==> src/rtl/lcd_st7789v3_rx_pkg.sv <==
// rtl/lcd_st7789v3_rx_pkg.sv - command codes and decoder state type for the ST7789V3 responder
package lcd_st7789v3_rx_pkg;

    localparam logic [7:0] CMD_SWRESET = 8'h01;
    localparam logic [7:0] CMD_SLPIN   = 8'h10;
    localparam logic [7:0] CMD_SLPOUT  = 8'h11;
    localparam logic [7:0] CMD_NORON   = 8'h13;
    localparam logic [7:0] CMD_INVOFF  = 8'h20;
    localparam logic [7:0] CMD_INVON   = 8'h21;
    localparam logic [7:0] CMD_DISPOFF = 8'h28;
    localparam logic [7:0] CMD_DISPON  = 8'h29;
    localparam logic [7:0] CMD_CASET   = 8'h2A;
    localparam logic [7:0] CMD_RASET   = 8'h2B;
    localparam logic [7:0] CMD_RAMWR   = 8'h2C;

    typedef enum logic [1:0] {
        ST_IDLE,
        ST_ARG,
        ST_RAMWR,
        ST_IGNORE
    } dec_state_t;

    // Parameterless commands return to IDLE so that a stray data byte is flagged;
    // unknown commands swallow their parameters silently.
    function automatic dec_state_t cmd_next_state(input logic [7:0] code);
        dec_state_t ns;
        case (code)
            CMD_SWRESET, CMD_SLPIN, CMD_SLPOUT, CMD_NORON,
            CMD_INVOFF, CMD_INVON, CMD_DISPOFF, CMD_DISPON: ns = ST_IDLE;
            CMD_CASET, CMD_RASET:                           ns = ST_ARG;
            CMD_RAMWR:                                      ns = ST_RAMWR;
            default:                                        ns = ST_IGNORE;
        endcase
        return ns;
    endfunction

endpackage

==> src/rtl/lcd_spi_deser.sv <==
// rtl/lcd_spi_deser.sv - pin synchronizers, SCL edge detect and 8-bit byte deserializer
module lcd_spi_deser #(
    parameter int SYNC_STAGES = 2
) (
    input  logic       clk,
    input  logic       rst,
    input  logic       lcd_cs,
    input  logic       lcd_scl,
    input  logic       lcd_sd,
    input  logic       lcd_rs,
    input  logic       lcd_rst,
    output logic       byte_valid,
    output logic [7:0] byte_data,
    output logic       byte_rs,
    output logic       link_rst
);

    logic [SYNC_STAGES-1:0] cs_sync;
    logic [SYNC_STAGES-1:0] scl_sync;
    logic [SYNC_STAGES-1:0] sd_sync;
    logic [SYNC_STAGES-1:0] rs_sync;
    logic [SYNC_STAGES-1:0] rst_sync;
    logic                   scl_q;
    logic [7:0]             shift_reg;
    logic [2:0]             bit_cnt;

    logic cs_s;
    logic scl_s;
    logic sd_s;
    logic rs_s;
    logic rst_n_s;
    logic scl_rise;

    assign cs_s     = cs_sync[SYNC_STAGES-1];
    assign scl_s    = scl_sync[SYNC_STAGES-1];
    assign sd_s     = sd_sync[SYNC_STAGES-1];
    assign rs_s     = rs_sync[SYNC_STAGES-1];
    assign rst_n_s  = rst_sync[SYNC_STAGES-1];
    assign scl_rise = scl_s & ~scl_q;
    assign link_rst = ~rst_n_s;

    // Synchronizer chains; active-low pins idle at their inactive level out of reset.
    always_ff @(posedge clk or posedge rst) begin
        if (rst) begin
            cs_sync  <= '1;
            scl_sync <= '0;
            sd_sync  <= '0;
            rs_sync  <= '0;
            rst_sync <= '1;
            scl_q    <= 1'b0;
        end else begin
            cs_sync  <= (cs_sync  << 1) | SYNC_STAGES'(lcd_cs);
            scl_sync <= (scl_sync << 1) | SYNC_STAGES'(lcd_scl);
            sd_sync  <= (sd_sync  << 1) | SYNC_STAGES'(lcd_sd);
            rs_sync  <= (rs_sync  << 1) | SYNC_STAGES'(lcd_rs);
            rst_sync <= (rst_sync << 1) | SYNC_STAGES'(lcd_rst);
            scl_q    <= scl_s;
        end
    end

    // MSB-first shift on sampled SCL rising edges; CS high drops a partial byte.
    always_ff @(posedge clk or posedge rst) begin
        if (rst) begin
            shift_reg  <= 8'h00;
            bit_cnt    <= 3'd0;
            byte_valid <= 1'b0;
            byte_data  <= 8'h00;
            byte_rs    <= 1'b0;
        end else begin
            byte_valid <= 1'b0;
            if (!rst_n_s) begin
                shift_reg <= 8'h00;
                bit_cnt   <= 3'd0;
            end else if (cs_s) begin
                bit_cnt <= 3'd0;
            end else if (scl_rise) begin
                shift_reg <= {shift_reg[6:0], sd_s};
                if (bit_cnt == 3'd7) begin
                    byte_valid <= 1'b1;
                    byte_data  <= {shift_reg[6:0], sd_s};
                    byte_rs    <= rs_s;
                    bit_cnt    <= 3'd0;
                end else begin
                    bit_cnt <= bit_cnt + 3'd1;
                end
            end
        end
    end

endmodule

==> src/rtl/lcd_st7789v3_rx.sv <==
// rtl/lcd_st7789v3_rx.sv - ST7789V3 link responder: command decode, address window, pixel stream
module lcd_st7789v3_rx
    import lcd_st7789v3_rx_pkg::*;
#(
    parameter int DISP_WIDTH  = 135,
    parameter int DISP_HEIGHT = 240,
    parameter int SYNC_STAGES = 2
) (
    input  logic        clk,
    input  logic        rst,
    input  logic        lcd_cs,
    input  logic        lcd_scl,
    input  logic        lcd_sd,
    input  logic        lcd_rs,
    input  logic        lcd_rst,
    output logic        cmd_valid,
    output logic [7:0]  cmd_code,
    output logic        pix_valid,
    output logic [15:0] pix_x,
    output logic [15:0] pix_y,
    output logic [15:0] pix_data,
    output logic [15:0] xs,
    output logic [15:0] xe,
    output logic [15:0] ys,
    output logic [15:0] ye,
    output logic        sleep_out,
    output logic        disp_on,
    output logic        inv_on,
    output logic        err
);

    localparam logic [15:0] XE_DEFAULT = 16'(DISP_WIDTH - 1);
    localparam logic [15:0] YE_DEFAULT = 16'(DISP_HEIGHT - 1);
    localparam logic [15:0] X_LIMIT    = 16'(DISP_WIDTH);
    localparam logic [15:0] Y_LIMIT    = 16'(DISP_HEIGHT);

    logic       byte_valid;
    logic [7:0] byte_data;
    logic       byte_rs;
    logic       link_rst;

    dec_state_t state;
    dec_state_t state_next;

    logic [2:0]  arg_cnt;
    logic [23:0] arg_buf;
    logic        arg_row;
    logic        arg_done;
    logic [15:0] px;
    logic [15:0] py;
    logic        hi_pend;
    logic [7:0]  hi_byte;

    logic [15:0] arg_s;
    logic [15:0] arg_e;
    logic        arg_ok;

    lcd_spi_deser #(
        .SYNC_STAGES(SYNC_STAGES)
    ) u_deser (
        .clk        (clk),
        .rst        (rst),
        .lcd_cs     (lcd_cs),
        .lcd_scl    (lcd_scl),
        .lcd_sd     (lcd_sd),
        .lcd_rs     (lcd_rs),
        .lcd_rst    (lcd_rst),
        .byte_valid (byte_valid),
        .byte_data  (byte_data),
        .byte_rs    (byte_rs),
        .link_rst   (link_rst)
    );

    // Window candidate formed from the three buffered bytes plus the byte arriving now.
    always_comb begin
        arg_s  = arg_buf[23:8];
        arg_e  = {arg_buf[7:0], byte_data};
        arg_ok = (arg_s <= arg_e) && (arg_e < (arg_row ? Y_LIMIT : X_LIMIT));
    end

    // Decoder state register.
    always_ff @(posedge clk or posedge rst) begin
        if (rst) begin
            state <= ST_IDLE;
        end else if (link_rst) begin
            state <= ST_IDLE;
        end else begin
            state <= state_next;
        end
    end

    // Next state: commands pick the state outright, the 4th argument byte ends ARG.
    always_comb begin
        state_next = state;
        if (byte_valid) begin
            if (!byte_rs) begin
                state_next = cmd_next_state(byte_data);
            end else if (state == ST_ARG && arg_cnt == 3'd3) begin
                state_next = ST_IGNORE;
            end
        end
    end

    // Window, flags, argument collection, pixel pairing and pulse outputs.
    always_ff @(posedge clk or posedge rst) begin
        if (rst) begin
            cmd_valid <= 1'b0;
            cmd_code  <= 8'h00;
            pix_valid <= 1'b0;
            pix_x     <= 16'd0;
            pix_y     <= 16'd0;
            pix_data  <= 16'd0;
            xs        <= 16'd0;
            xe        <= XE_DEFAULT;
            ys        <= 16'd0;
            ye        <= YE_DEFAULT;
            sleep_out <= 1'b0;
            disp_on   <= 1'b0;
            inv_on    <= 1'b0;
            err       <= 1'b0;
            arg_cnt   <= 3'd0;
            arg_buf   <= 24'd0;
            arg_row   <= 1'b0;
            arg_done  <= 1'b0;
            px        <= 16'd0;
            py        <= 16'd0;
            hi_pend   <= 1'b0;
            hi_byte   <= 8'h00;
        end else begin
            cmd_valid <= 1'b0;
            pix_valid <= 1'b0;
            err       <= 1'b0;
            if (link_rst) begin
                cmd_code  <= 8'h00;
                pix_x     <= 16'd0;
                pix_y     <= 16'd0;
                pix_data  <= 16'd0;
                xs        <= 16'd0;
                xe        <= XE_DEFAULT;
                ys        <= 16'd0;
                ye        <= YE_DEFAULT;
                sleep_out <= 1'b0;
                disp_on   <= 1'b0;
                inv_on    <= 1'b0;
                arg_cnt   <= 3'd0;
                arg_done  <= 1'b0;
                hi_pend   <= 1'b0;
            end else if (byte_valid && !byte_rs) begin
                cmd_valid <= 1'b1;
                cmd_code  <= byte_data;
                arg_cnt   <= 3'd0;
                arg_done  <= 1'b0;
                hi_pend   <= 1'b0;
                case (byte_data)
                    CMD_SWRESET: begin
                        xs        <= 16'd0;
                        xe        <= XE_DEFAULT;
                        ys        <= 16'd0;
                        ye        <= YE_DEFAULT;
                        sleep_out <= 1'b0;
                        disp_on   <= 1'b0;
                        inv_on    <= 1'b0;
                    end
                    CMD_SLPIN:   sleep_out <= 1'b0;
                    CMD_SLPOUT:  sleep_out <= 1'b1;
                    CMD_INVOFF:  inv_on    <= 1'b0;
                    CMD_INVON:   inv_on    <= 1'b1;
                    CMD_DISPOFF: disp_on   <= 1'b0;
                    CMD_DISPON:  disp_on   <= 1'b1;
                    CMD_CASET:   arg_row   <= 1'b0;
                    CMD_RASET:   arg_row   <= 1'b1;
                    CMD_RAMWR: begin
                        px <= xs;
                        py <= ys;
                    end
                    default: ;
                endcase
            end else if (byte_valid) begin
                case (state)
                    ST_IDLE: err <= 1'b1;
                    ST_ARG: begin
                        if (arg_cnt == 3'd3) begin
                            arg_done <= 1'b1;
                            if (arg_ok) begin
                                if (arg_row) begin
                                    ys <= arg_s;
                                    ye <= arg_e;
                                end else begin
                                    xs <= arg_s;
                                    xe <= arg_e;
                                end
                            end else begin
                                err <= 1'b1;
                            end
                        end else begin
                            arg_buf <= {arg_buf[15:0], byte_data};
                            arg_cnt <= arg_cnt + 3'd1;
                        end
                    end
                    ST_RAMWR: begin
                        if (!hi_pend) begin
                            hi_byte <= byte_data;
                            hi_pend <= 1'b1;
                        end else begin
                            hi_pend   <= 1'b0;
                            pix_valid <= 1'b1;
                            pix_x     <= px;
                            pix_y     <= py;
                            pix_data  <= {hi_byte, byte_data};
                            if (px == xe) begin
                                px <= xs;
                                py <= (py == ye) ? ys : py + 16'd1;
                            end else begin
                                px <= px + 16'd1;
                            end
                        end
                    end
                    // Extra bytes after a complete CASET/RASET are a violation.
                    ST_IGNORE: err <= arg_done;
                    default: ;
                endcase
            end
        end
    end

endmodule
==> config.mk <==
export PLATFORM = asap7
export DESIGN_NAME = lcd_st7789v3_rx
export DESIGN_NICKNAME = d
export VERILOG_FILES = /design/src/rtl/lcd_st7789v3_rx_pkg.sv /design/src/rtl/lcd_spi_deser.sv /design/src/rtl/lcd_st7789v3_rx.sv
export SDC_FILE = /design/constraint.sdc
export NUM_CORES = 1
export LEC_CHECK = 0
export BUFFER_PORTS_ARGS = -buffer_cell BUFx2_ASAP7_75t_R
export CELL_PAD_IN_SITES_DETAIL_PLACEMENT = 1
export CELL_PAD_IN_SITES_GLOBAL_PLACEMENT = 1
export CORE_ASPECT_RATIO = 1.25
export CORE_MARGIN = 1
export CORE_UTILIZATION = 40
export CORNER = WC
export CTS_BUF_LIST = BUFx16f_ASAP7_75t_R
export DETAILED_ROUTE_END_ITERATION = 12
export HOLD_SLACK_MARGIN = 12.0
export PLACE_DENSITY = 0.7
export SETUP_SLACK_MARGIN = 20.0
export SLEW_MARGIN = 5
export SYNTH_ARGS = -nofsm -noshare
export SYNTH_HDL_FRONTEND = slang
export SYNTH_SLANG_ARGS = --single-unit
==> constraint.sdc <==
# times in ps, capacitances in fF
create_clock -name clk -period 1730 [get_ports clk]
set_clock_uncertainty 5 [all_clocks]
set_input_delay 173 -clock clk [delete_from_list [all_inputs] [get_ports clk]]
set_output_delay 173 -clock clk [all_outputs]
set_load 0.5 [all_outputs]
# ---- Word-level counts from Yosys, hierarchy flattened
# Cells that the tools add are included.
dict set report word_totals {
  n_memories 0
  output_inout_bits 126
  latchBits 0
  ff_bits 229
  romBits 0
  ram_bits 0
  input_bits 7
}
dict set report classes {
  n_div 0
  muxes 116
  magnitude_cmp 2
  bitwise 11
  n_addsub 4
  n_mul 0
  n_reduce_logical 32
  shifts 0
  n_eq_ne 40
}
# cell count
set op_table {}
lappend op_table {{$mux W16} 59}
lappend op_table {{$eq A8 B6 Y1 const B} 7}
lappend op_table {{$ne A3 B3 Y1 const B} 12}
lappend op_table {{$add A16 B1 Y16 const B} 2}
lappend op_table {{$eq A16 B16 Y1} 2}
lappend op_table {{$mux W1} 32}
lappend op_table {{$mux W7} 4}
lappend op_table {{$mux W3} 9}
lappend op_table {{$eq A8 B5 Y1 const B} 3}
lappend op_table {{$reduce_and A6 Y1} 3}
lappend op_table {{$le A16 B16 Y1} 1}
lappend op_table {{$lt A16 B8 Y1} 1}
lappend op_table {{$mux W8} 2}
lappend op_table {{$reduce_and A5 Y1} 3}
lappend op_table {{$ne A2 B2 Y1 const B} 6}
lappend op_table {{$reduce_and A2 Y1} 6}
lappend op_table {{$or A2 B1 Y2} 5}
lappend op_table {{$reduce_bool A2 Y1} 5}
lappend op_table {{$reduce_and A3 Y1} 3}
lappend op_table {{$eq A8 B1 Y1 const B} 1}
lappend op_table {{$mux W2} 4}
lappend op_table {{$pmux W1 S2} 4}
lappend op_table {{$reduce_and A4 Y1} 2}
lappend op_table {{$reduce_or A2 Y1} 4}
lappend op_table {{15 further kinds} 25}

# ---- Depth between registers and ports, before layout
# Gate-level depths: netlist (run 1).
dict set report logic_depth {
  depth_word 9
  mapped_depth 10
  depth_no_buf 7
}

# ---- By module
# Synthesis (run 1) repeated with hierarchy kept, for this count alone.
dict set report unflattened {
  hier_cells 1112
  area_unflattened_um2 168.268
}
# module area_each_um2 cells_each n_inst
set modules_own_cells {}
lappend modules_own_cells {lcd_st7789v3_rx 150.568 1018 1}
lappend modules_own_cells {lcd_spi_deser 17.700 94 1}

# ---- Worst setup path after synthesis (run 1)
# Ideal clock, no wire load.
dict set report synth_timing {
  kind {register to register}
  start {register py[1]}
  end {register py[15]}
  path_stages_with_launch 10
  n_path_buf 2
  period_less_slack_ps 578.4
  setup_ps 33.0
  arrival_time_ps 540.4
  path_slack_ps 1151.6
  path_cell_list {DFFASRHQNx1 BUFx6f OR4x1 OR5x1 OR5x1 NOR2x1 AND2x2 AO32x1 AO32x1 BUFx3}
}
dict set report synth_via {
  elab_chain_cells 7
  elab_cells_between_ends 8
  classes_between {add/sub (1); eq/ne (1); mux (6)}
}
# element line
set synth_rtl {}
lappend synth_rtl {{from (decl)} lcd_st7789v3_rx.sv:50} ;# logic [15:0] py;
lappend synth_rtl {{from (signal assigned)} lcd_st7789v3_rx.sv:174} ;# py <= ys;
lappend synth_rtl {{from (signal assigned)} lcd_st7789v3_rx.sv:212} ;# py <= (py == ye) ? ys : py + 16'd1;
lappend synth_rtl {{$add A16 B1 Y16 / $eq A16 B16 Y1 (equally long branches)} lcd_st7789v3_rx.sv:212}
lappend synth_rtl {{$mux W16 (*)} lcd_st7789v3_rx.sv:212}
lappend synth_rtl {{$mux W16 (*)} lcd_st7789v3_rx.sv:210} ;# if (px == xe) begin
lappend synth_rtl {{$mux W16 (*)} lcd_st7789v3_rx.sv:201} ;# if (!hi_pend) begin
lappend synth_rtl {{$mux W16 (*)} lcd_st7789v3_rx.sv:179} ;# case (state)
lappend synth_rtl {{$mux W16 (*)} lcd_st7789v3_rx.sv:178} ;# end else if (byte_valid) begin
lappend synth_rtl {{$mux W16 (*)} lcd_st7789v3_rx.sv:148} ;# end else if (byte_valid && !byte_rs) begin
# Mark *: on every way between the ends. The rest lies on a longest branch, timed or not. The select of a mux whose other input is x is not followed.
# A chain may end at the register's enable or synchronous reset.

# ---- Worst setup path after layout (run 1)
dict set report layout_timing {
  start {register u_deser.byte_valid}
  end {register px[10]}
}
dict set report layout_via {
  elab_chain_cells 3
  elab_cells_between_ends 7
  classes_between {eq/ne (1); mux (1); reduce/logical (5)}
}
# element line
set layout_rtl {}
lappend layout_rtl {{from (decl)} lcd_spi_deser.sv:12} ;# output logic byte_valid,
lappend layout_rtl {{from (signal assigned)} lcd_spi_deser.sv:66} ;# byte_valid <= 1'b0;
lappend layout_rtl {{from (signal assigned)} lcd_spi_deser.sv:70} ;# byte_valid <= 1'b0;
lappend layout_rtl {{from (signal assigned)} lcd_spi_deser.sv:79} ;# byte_valid <= 1'b1;
lappend layout_rtl {{$logic_and A1 B1 Y1} lcd_st7789v3_rx.sv:148}
lappend layout_rtl {{$ne A2 B1 Y1 (no line) / $reduce_bool A2 Y1 (equally long branches)} -}
lappend layout_rtl {{$reduce_and A5 Y1 (no line)} -}
lappend layout_rtl {{to (signal assigned)} lcd_st7789v3_rx.sv:173} ;# px <= xs;
lappend layout_rtl {{to (signal assigned)} lcd_st7789v3_rx.sv:211} ;# px <= xs;
lappend layout_rtl {{to (signal assigned)} lcd_st7789v3_rx.sv:214} ;# px <= px + 16'd1;
lappend layout_rtl {{to (decl)} lcd_st7789v3_rx.sv:49} ;# logic [15:0] px;
# Parallel ways exist; a longest one is shown, timed or not.

==> flow_summary_export.csv, run 1 <==
group,metric,value,unit
route,initialDrtViolationCount,288,
pwr,p_leak,2.292,uW
sta,finalCritPeriodShare,43.52,%
logic_synthesis,yosysWarnings,1,
min_path,min_path_type,"reg -> reg",
clocking,clockBufferDepth,3,
setup_path,critPathLaunchType,"flip-flop",
min_path,min_to,"u_deser.rst_sync[1]",
setup_path,cp_data_arrival_time,806,ps
clocking,cts_resized,0,
clocking,cts_hold_buf,0,
global_route,grt-ovfl-total,0,
sta,whs,62.65,ps
min_path,min-delay-start,"u_deser.rst_sync[0]",
sta,post-route-min-period,752.9,ps
finish,drive_above_1_share,29.06,%
sta,maxSlewHeadroom,12.38,%
logic_synthesis,syn_avg_cell_area,0.1422,sq um
route,drc,0,
placement,hpwl,3174,um
logic_synthesis,synth_cell_types,36,
route,wl_m3,2337,um
outcome,status,"completed",
logic_synthesis,synth_seq_cells,229,
setup_path,path_cells,"INVx1 > AND2x2 > AO21x2 > BUFx2 > NAND2x1 > AND3x1 > AO21x1",
setup_path,reg2reg_slack,977,ps
finish,final_cell_mix,"229 x DFFASRHQNx1, 229 x TIEHIx1, 193 x INVx1, 140 x BUFx2, 106 x NAND2x1",
sta,worst_slack,977.1,ps
floorplanning,rows,87,
placement,gp_congestion,0.5751,
clocking,postCtsSetupBuffers,0,
pwr,power_density,875.4,mW/mm^2
route,drt-vias-per-instance,7.344,
placement,pre_cts_slack,997.1,ps
clocking,cts_htree_levels,1,
setup_path,critPathSlowestCell,"NAND2x1",
logic_synthesis,synth_cells,1260,
sta,worstMarginPinSlew,280.4,ps
sta,hold_violations,0,
min_path,min_path_cells,1,
setup_path,worstReg2RegEnd,"px[10]",
finish,finalNonFillerCells,1681,
global_route,grt_max_degree,76,
logic_synthesis,yosysSeqAreaShare,48.45,%
route,vias,12350,
finish,top_register,"arg_buf",
finish,area_growth,11.19,%
finish,fin_nets,1507,
sta,max_freq,1328,MHz
flow_run,cap_violations,0,
pwr,ir_drop,0.5208,mV
floorplanning,die_h,25.66,um
floorplanning,dieArea,537.1,sq um
sta,rsz0062_at_grt,"no",
placement,dp_cells,1657,
sta,tns,0,ps
global_route,grt_pass1_wl,6452,um
setup_path,critPathRequiredTime,1784,ps
global_route,grt_pass1_vias,11240,
clocking,cts_sinks,229,
sta,setup_viol,0,
floorplanning,core_area,444.0,sq um
floorplanning,initial_core_util,40.35,%
floorplanning,die_x,20.93,um
route,wirelength_m2,1598,um
logic_synthesis,synth_ff_type,"DFFASRHQNx1",
logic_synthesis,synthArstFlopShare,100.0,%
route,ant_nets,0,
clocking,numCtsBuffers,15,
route,wl_m4,303,um
setup_path,worstSetupEndpointType,"flip-flop",
setup_path,critical_path.max_stage_delay,145,ps
setup_path,critPathMaxFanout,20,
clocking,clk_latency,96,ps
floorplanning,ioPinCount,133,
setup_path,r2r_cells,7,
sta,final_max_slew_viol_count,0,
setup_path,r2r_start,"u_deser.byte_valid",
global_route,grtUsageTotal,9.412,%
clocking,cts_root_buf,"BUFx16f",
clocking,cts_tree,"done",
finish,largest_reg_flops,24,
clocking,clk_pin_slew_worst_paths,23,ps
logic_synthesis,synth_area,179.2,sq um
route,drtPass1Iterations,4,
finish,n_antenna_cell,0,
placement,portBuffers,132,
route,drt-total-wl,4324,um
route,wl_per_cell,2.572,um
setup_path,path_class,"reg -> reg",
## power breakdown
part | leakage, uW | switching, uW | internal [uW]
clock network | 0.113 | 43.4 | 47.9
logic | 1.75 | 8.12 | 1.81
registers | 0.431 | 0.592 | 70.3
## cells by family (layout without fill, tap and decap cells)
kind of cell	Yosys count	in the layout	share of synthesized area, %
buffers and inverters	342	361	10.90
other	1	229	0.02441
AOI/OAI and AO/OA	334	334	20.44
xor gates and xnor gates	42	42	3.760
adders and majority gates	3	3	0.2197
DFF	229	229	48.45
and+or+nand+nor	309	309	16.19
## synth_stat cells (all sizes together) (14+ instances only)
master,instances,area share (%)
AO21,85,4.2
BUF,149,6.2
AND3,14,0.71
AND5,40,2.6
AND2,50,2.4
NAND2,106,5.2
OA211,64,4.2
INV,193,4.7
XNOR2,36,3.2
AO32,15,0.98
OA21,93,5.3
NOR2,17,0.83
DFFASRHQN,229,48
OR3,42,2.1
OAI21,16,1.0
AOI22,17,1.4
## worst max-delay path, delay by kind of cell, from the launching register on
kind	cells	cell delay (ps)
AOI/OAI and AO/OA	2	113
buffers and inverters	2	174
DFF	1	121
and+or+nand+nor	3	290
## routing by layer
metal,share of wire (%),up-vias,GRT usage (%)
M7,0,-,0
M6,0,0,0
M5,1.9,0,1.570
M4,7.0,104,1.640
M3,54,594,21.15
M2,37,7227,21.11
M1,-,4421,-
## per-stage QoR
step                util [%]  area (sq um)  total power [uW]
floorplan                  -         189.1             83.03
global placement       43.67         193.9             84.41
detailed placement     43.67         193.9             84.47
CTS                    44.87         199.2             175.5
global route           44.87         199.2             179.8
finish                 44.87         199.2             174.4
## worst max path at each step
stage,from,endpoint,slack (ps)
after global placement,px[5],py[0],1014
after floorplan,rst,u_deser.cs_sync[0],128
after detailed placement,u_deser.byte_valid,px[10],997
after global routing,u_deser.byte_valid,px[10],962
final,u_deser.byte_valid,px[10],977
after CTS,u_deser.byte_valid,px[10],988
## area by class of cell
class / count / area, sq um
tap: 174 / 5.074
tie: 229 / 10.02
sequential: 229 / 86.81
fill: 2823 / 244.8
multi-input combinational: 688 / 72.78
clock inverter: 9 / 0.5395
clock buffer: 15 / 4.811
inverter: 193 / 8.500
timing repair buffer: 144 / 10.67
No activity file was read; power rests on OpenSTA's default activity.
==> inputs of run 2 (changes only) <==
--- a/config.mk
+++ b/config.mk
@@ -15,7 +15,7 @@
 export CTS_BUF_LIST = BUFx16f_ASAP7_75t_R
 export DETAILED_ROUTE_END_ITERATION = 12
 export HOLD_SLACK_MARGIN = 12.0
-export PLACE_DENSITY = 0.7
+export PLACE_DENSITY = 0.73
 export SETUP_SLACK_MARGIN = 20.0
 export SLEW_MARGIN = 5
 export SYNTH_ARGS = -nofsm -noshare
==> constraint.sdc (replaced) <==
# times in ps, capacitances in fF
create_clock -name clk -period 607 [get_ports clk]
set_clock_uncertainty 5 [all_clocks]
set_input_delay 60.7 -clock clk [delete_from_list [all_inputs] [get_ports clk]]
set_output_delay 60.7 -clock clk [all_outputs]
set_load 0.5 [all_outputs]
==> flow_summary_export.csv, run 2 (same netlist as run 1, synthesis figures left out) <==
group,metric,value,unit
outcome,status,"completed",
sta,post-route-min-period,563.4,ps
finish,largest_reg_flops,24,
setup_path,critPathLaunchType,"flip-flop",
route,initialDrtViolationCount,283,
finish,n_antenna_cell,0,
floorplanning,die_h,25.66,um
floorplanning,initial_core_util,40.35,%
setup_path,path_class,"reg -> reg",
floorplanning,rows,87,
placement,hpwl,3243,um
finish,top_register,"arg_buf",
clocking,clockBufferDepth,3,
clocking,numCtsBuffers,15,
setup_path,critPathRequiredTime,662,ps
setup_path,r2r_start,"u_deser.byte_data[7]",
route,drc,0,
sta,worstMarginPinSlew,251.6,ps
finish,fin_nets,1574,
pwr,p_leak,2.417,uW
pwr,power_density,2426,mW/mm^2
finish,drive_above_1_share,31.96,%
placement,portBuffers,132,
sta,setup_viol,0,
sta,whs,29.63,ps
clocking,cts_root_buf,"BUFx16f",
pwr,internal_power,344.3,uW
global_route,grt_pass1_vias,11650,
route,ant_nets,0,
global_route,grt-ovfl-total,0,
setup_path,critPathMaxFanout,16,
setup_path,cp_data_arrival_time,619,ps
sta,tns,0,ps
finish,final_cell_mix,"229 x DFFASRHQNx1, 229 x TIEHIx1, 195 x INVx1, 194 x BUFx2, 106 x NAND2x1",
route,wl_per_cell,2.484,um
floorplanning,die_x,20.93,um
pwr,switching_share,30.16,%
min_path,min_path_type,"in -> async",
sta,final_max_slew_viol_count,0,
floorplanning,core_area,444.0,sq um
placement,gp_congestion,0.5802,
setup_path,worstSetupEndpointType,"flip-flop",
pwr,clock_power_share,52.8,%
flow_run,cap_violations,0,
global_route,grtUsageTotal,9.613,%
floorplanning,dieArea,537.1,sq um
route,drtPass1Iterations,3,
global_route,grt_pass1_wl,6621,um
pwr,p_switching,149.7,uW
route,drt-total-wl,4342,um
sta,hold_violations,0,
route,drt-vias-per-instance,7.168,
pwr,ir_drop,1.390,mV
sta,rsz0062_at_grt,"no",
sta,maxSlewHeadroom,21.37,%
sta,finalCritPeriodShare,92.82,%
setup_path,worstReg2RegEnd,"xs[7]",
global_route,grt_max_degree,64,
sta,max_freq,1775,MHz
setup_path,r2r_cells,7,
setup_path,reg2reg_slack,44,ps
clocking,clk_pin_slew_worst_paths,22,ps
clocking,cts_sinks,229,
clocking,cts_tree,"done",
clocking,cts_htree_levels,1,
finish,area_growth,14.23,%
route,vias,12530,
pwr,seq_power_share,40.7,%
pwr,combPwrFrac,6.5,%
clocking,clk_latency,95,ps
floorplanning,ioPinCount,133,
==> run 2: changes by cell type in the layout (fill, tap and decap cells not counted), moves of 2 or more <==
cell	delta
INVx4	-2
INVx1	+2
BUFx3	+10
INVx2	-3
BUFx6f	+4
BUFx2	+54
==> run 2: area by class of cell <==
class / instances / area, sq um
inverters: 193 / 8.602
well taps: 174 / 5.074
multi-input cells: 688 / 72.78
fillers: 2892 / 239.3
clock buffers: 15 / 4.811
tie cells: 229 / 10.02
repair buffers: 211 / 15.95
flip-flops and latches: 229 / 86.81
clock inverters: 9 / 0.6124
==> run 2: worst max-delay path by stage <==
stage,startpoint,endpoint,slack [ps]
final,u_deser.byte_data[7],xs[7],44
after detailed placement,u_deser.byte_data[3],ye[6],45
after global placement,u_deser.byte_data[3],ye[2],51
after floorplan,py[1],py[15],29
after CTS,u_deser.byte_data[3],ye[1],36
after global routing,u_deser.byte_data[2],ye[1],34
==> run 2: power by group through the flow <==
stage | clock network, uW | registers (uW) | logic (uW)
2_1_floorplan | 0 | 206 | 26.1
3_3_place_gp | 0 | 207 | 30.6
3_5_place_dp | 0 | 207 | 30.7
4_1_cts | 265 | 202 | 32.2
5_1_grt | 275 | 202 | 34.9
6_report | 262 | 202 | 32.4
==> run 2: critical path, stage by stage (launching register included) <==
cell         delay [ps]
DFFASRHQNx1         103
AND3x2               68
AND5x1               74
AO21x2               53
OA21x2               44
AND3x2               78
AND5x1               71
AO21x1               27
==> run 2: repair_timing <==
action / in CTS / in global routing
hold endpoints to repair: 52 / 0
resized for setup: 0 / 0
setup buffers: 0 / 3
hold buffers: 17 / 0
setup endpoints to repair: 0 / 1
==> run 2: stage by stage <==
| step | setup slack [ps] | std cells | util (%) | instance area, sq um | power (uW) |
|---|---|---|---|---|---|
| detailed placement | 45.33 | 1704 | 44.55 | 197.8 | 237.5 |
| global placement | 50.93 | 1704 | 44.55 | 197.8 | 237.3 |
| CTS | 35.70 | 1745 | 46.05 | 204.4 | 499.4 |
| floorplan | 28.60 | 1488 | - | 189.2 | 232.5 |
| global route | 34.00 | 1748 | 46.10 | 204.7 | 512.1 |
| finish | 43.60 | 1748 | 46.10 | 204.7 | 496.5 |
==> run 2: per-layer routing <==
metal	vias up	part of all wire, %	global-route usage, %	wire, um
M5	0	2.1	1.667	92
M6	0	0	0	0
M2	7276	36	21.55	1571
M1	4555	-	-	-
M3	597	54	21.67	2360
M4	101	7.3	1.552	318
M7	-	0	0	0
==> inputs of run 3 (changes only) <==
--- a/config.mk
+++ b/config.mk
@@ -15,7 +15,7 @@
 export CTS_BUF_LIST = BUFx16f_ASAP7_75t_R
 export DETAILED_ROUTE_END_ITERATION = 12
 export HOLD_SLACK_MARGIN = 12.0
-export PLACE_DENSITY = 0.73
+export PLACE_DENSITY = 0.7
 export SETUP_SLACK_MARGIN = 20.0
 export SLEW_MARGIN = 5
 export SYNTH_ARGS = -nofsm -noshare
==> constraint.sdc (replaced) <==
# times in ps, capacitances in fF
create_clock -name clk -period 690 [get_ports clk]
set_clock_uncertainty 5 [all_clocks]
set_input_delay 69 -clock clk [delete_from_list [all_inputs] [get_ports clk]]
set_output_delay 69 -clock clk [all_outputs]
set_load 0.5 [all_outputs]
==> flow_summary_export.csv, run 3 (same netlist as run 1, synthesis figures left out) <==
group,metric,value,unit
global_route,grt-ovfl-total,0,
clocking,numCtsBuffers,15,
placement,hpwl,3205,um
route,drt-vias-per-instance,7.229,
finish,finalNonFillerCells,1718,
placement,portBuffers,132,
finish,fin_nets,1544,
finish,final_cell_mix,"229 x DFFASRHQNx1, 229 x TIEHIx1, 193 x INVx1, 169 x BUFx2, 106 x NAND2x1",
finish,fillCellCount,2833,
setup_path,path_cells,"OR4x1 > OR5x1 > OR5x1 > NOR2x1 > AND2x2 > AO32x1 > AO32x1",
setup_path,critical_path.max_stage_delay,138,ps
floorplanning,core_area,444.0,sq um
floorplanning,ioPinCount,133,
sta,setup_viol,0,
sta,worstMarginPinSlew,244.7,ps
route,wl_per_cell,2.512,um
global_route,grt_max_degree,85,
clocking,cts_htree_levels,1,
setup_path,cp_data_arrival_time,671,ps
setup_path,path_buf_inv,0,
floorplanning,die_x,20.93,um
sta,maxSlewHeadroom,23.54,%
sta,finalCritPeriodShare,89.33,%
min_path,min_path_type,"in -> reg",
route,drtPass1Iterations,4,
placement,gp_congestion,0.5690,
clocking,cts_sinks,229,
flow_run,cap_violations,0,
global_route,grt_pass1_vias,11600,
sta,tns,0,ps
outcome,status,"completed",
sta,hold_violations,0,
sta,rsz0062_at_grt,"no",
sta,max_freq,1622,MHz
clocking,cts_tree,"done",
clocking,clk_latency,96,ps
route,vias,12420,
pwr,ir_drop,1.344,mV
setup_path,critPathRequiredTime,745,ps
setup_path,critPathMaxFanout,9,
finish,largest_reg_flops,24,
setup_path,path_class,"reg -> reg",
floorplanning,rows,87,
pwr,p_leak,2.371,uW
finish,area_growth,13.13,%
pwr,power_density,2172,mW/mm^2
clocking,clk_pin_slew_worst_paths,24,ps
finish,drive_above_1_share,30.76,%
floorplanning,initial_core_util,40.35,%
global_route,grtUsageTotal,9.510,%
global_route,grt_pass1_wl,6537,um
setup_path,critPathSlowestCell,"DFFASRHQNx1",
finish,top_register,"arg_buf",
sta,post-route-min-period,616.4,ps
floorplanning,dieArea,537.1,sq um
clocking,clockBufferDepth,3,
finish,n_antenna_cell,0,
route,drt-total-wl,4315,um
placement,dp_cells,1683,
setup_path,critPathLaunchType,"flip-flop",
setup_path,cpLargestDelayFamily,"simple AND/OR/NAND/NOR gates",
sta,whs,19.92,ps
clocking,postCtsSetupBuffers,0,
floorplanning,die_h,25.66,um
sta,final_max_slew_viol_count,0,
setup_path,worstSetupEndpointType,"flip-flop",
clocking,cts_root_buf,"BUFx16f",
route,drc,0,
route,initialDrtViolationCount,289,
route,ant_nets,0,
run 3: cell types whose count changed in the layout (fill, tap and decap cells not counted):
cell / change
BUFx2: -25
BUFx3: -5
INVx1: -2
CKINVDCx14: +1
INVx2: +1
INVx3: +1
INVx4: +1
INVx5: -1
INVx8: -1
run 3: repair_timing:
action                                 4_1_cts  5_1_grt
endpoints found under the hold margin       64        0
resized for setup                            0        0
hold buffers                                11        0
run 3: stage by stage:
| step | total power [uW] | cell area (sq um) | worst slack [ps] | utilization (%) |
|---|---|---|---|---|
| detailed placement | 209.0 | 196.2 | 83.71 | 44.19 |
| global placement | 208.8 | 196.2 | 91.66 | 44.19 |
| CTS | 443.5 | 202.7 | 78.49 | 45.66 |
| finish | 440.2 | 202.7 | 73.62 | 45.66 |
| floorplan | 204.8 | 189.2 | 111.6 | - |
| global route | 454.2 | 202.7 | 59.52 | 45.66 |
run 3: area by class of cell:
| cell class | count | area, sq um | area share, % |
|---|---|---|---|
| clock buffer | 15 | 4.811 | 2.374 |
| multi-input combinational | 688 | 72.78 | 35.91 |
| tie | 229 | 10.02 | 4.942 |
| inverter | 193 | 8.602 | 4.244 |
| timing repair buffer | 181 | 13.69 | 6.754 |
| sequential | 229 | 86.81 | 42.83 |
| clock inverter | 9 | 0.9040 | 0.4460 |
| tap | 174 | 5.074 | 2.503 |
run 3: power by group:
part           total [uW]  internal, uW  switching [uW]
clock                 234           122             112
combinational        28.1          5.41            20.9
sequential            178           176            1.32
total                 440           304             134
run 3: tightest hold or removal path: cells and delay by family:
family | cells | cell delay [ps]
buf+inv | 3 | 76
run 3: worst paths after layout:
| check | slack [ps] | end | from | cells past startpoint |
|---|---|---|---|---|
| hold reg to reg | 57 | u_deser.rs_sync[1] | u_deser.rs_sync[0] | 1 |
| hold / removal | 20 | u_deser.scl_sync[0] | lcd_scl | 3 |
| setup reg to reg | 74 | py[15] | py[0] | 7 |
| max in group asynchronous | 444 | u_deser.rst_sync[1] | rst | 4 |
| setup / recovery | 74 | py[15] | py[0] | 7 |
| min in group asynchronous | 27 | pix_y[8] | rst | 3 |
run 3: routing by layer:
| metal | track usage (%) | routed length [um] | vias up |
|---|---|---|---|
| M2 | 20.67 | 1587 | 7248 |
| M7 | 0 | 0 | - |
| M1 | - | - | 4495 |
| M6 | 0 | 0 | 0 |
| M5 | 2.067 | 120 | 0 |
| M4 | 1.509 | 253 | 111 |
| M3 | 21.67 | 2353 | 565 |
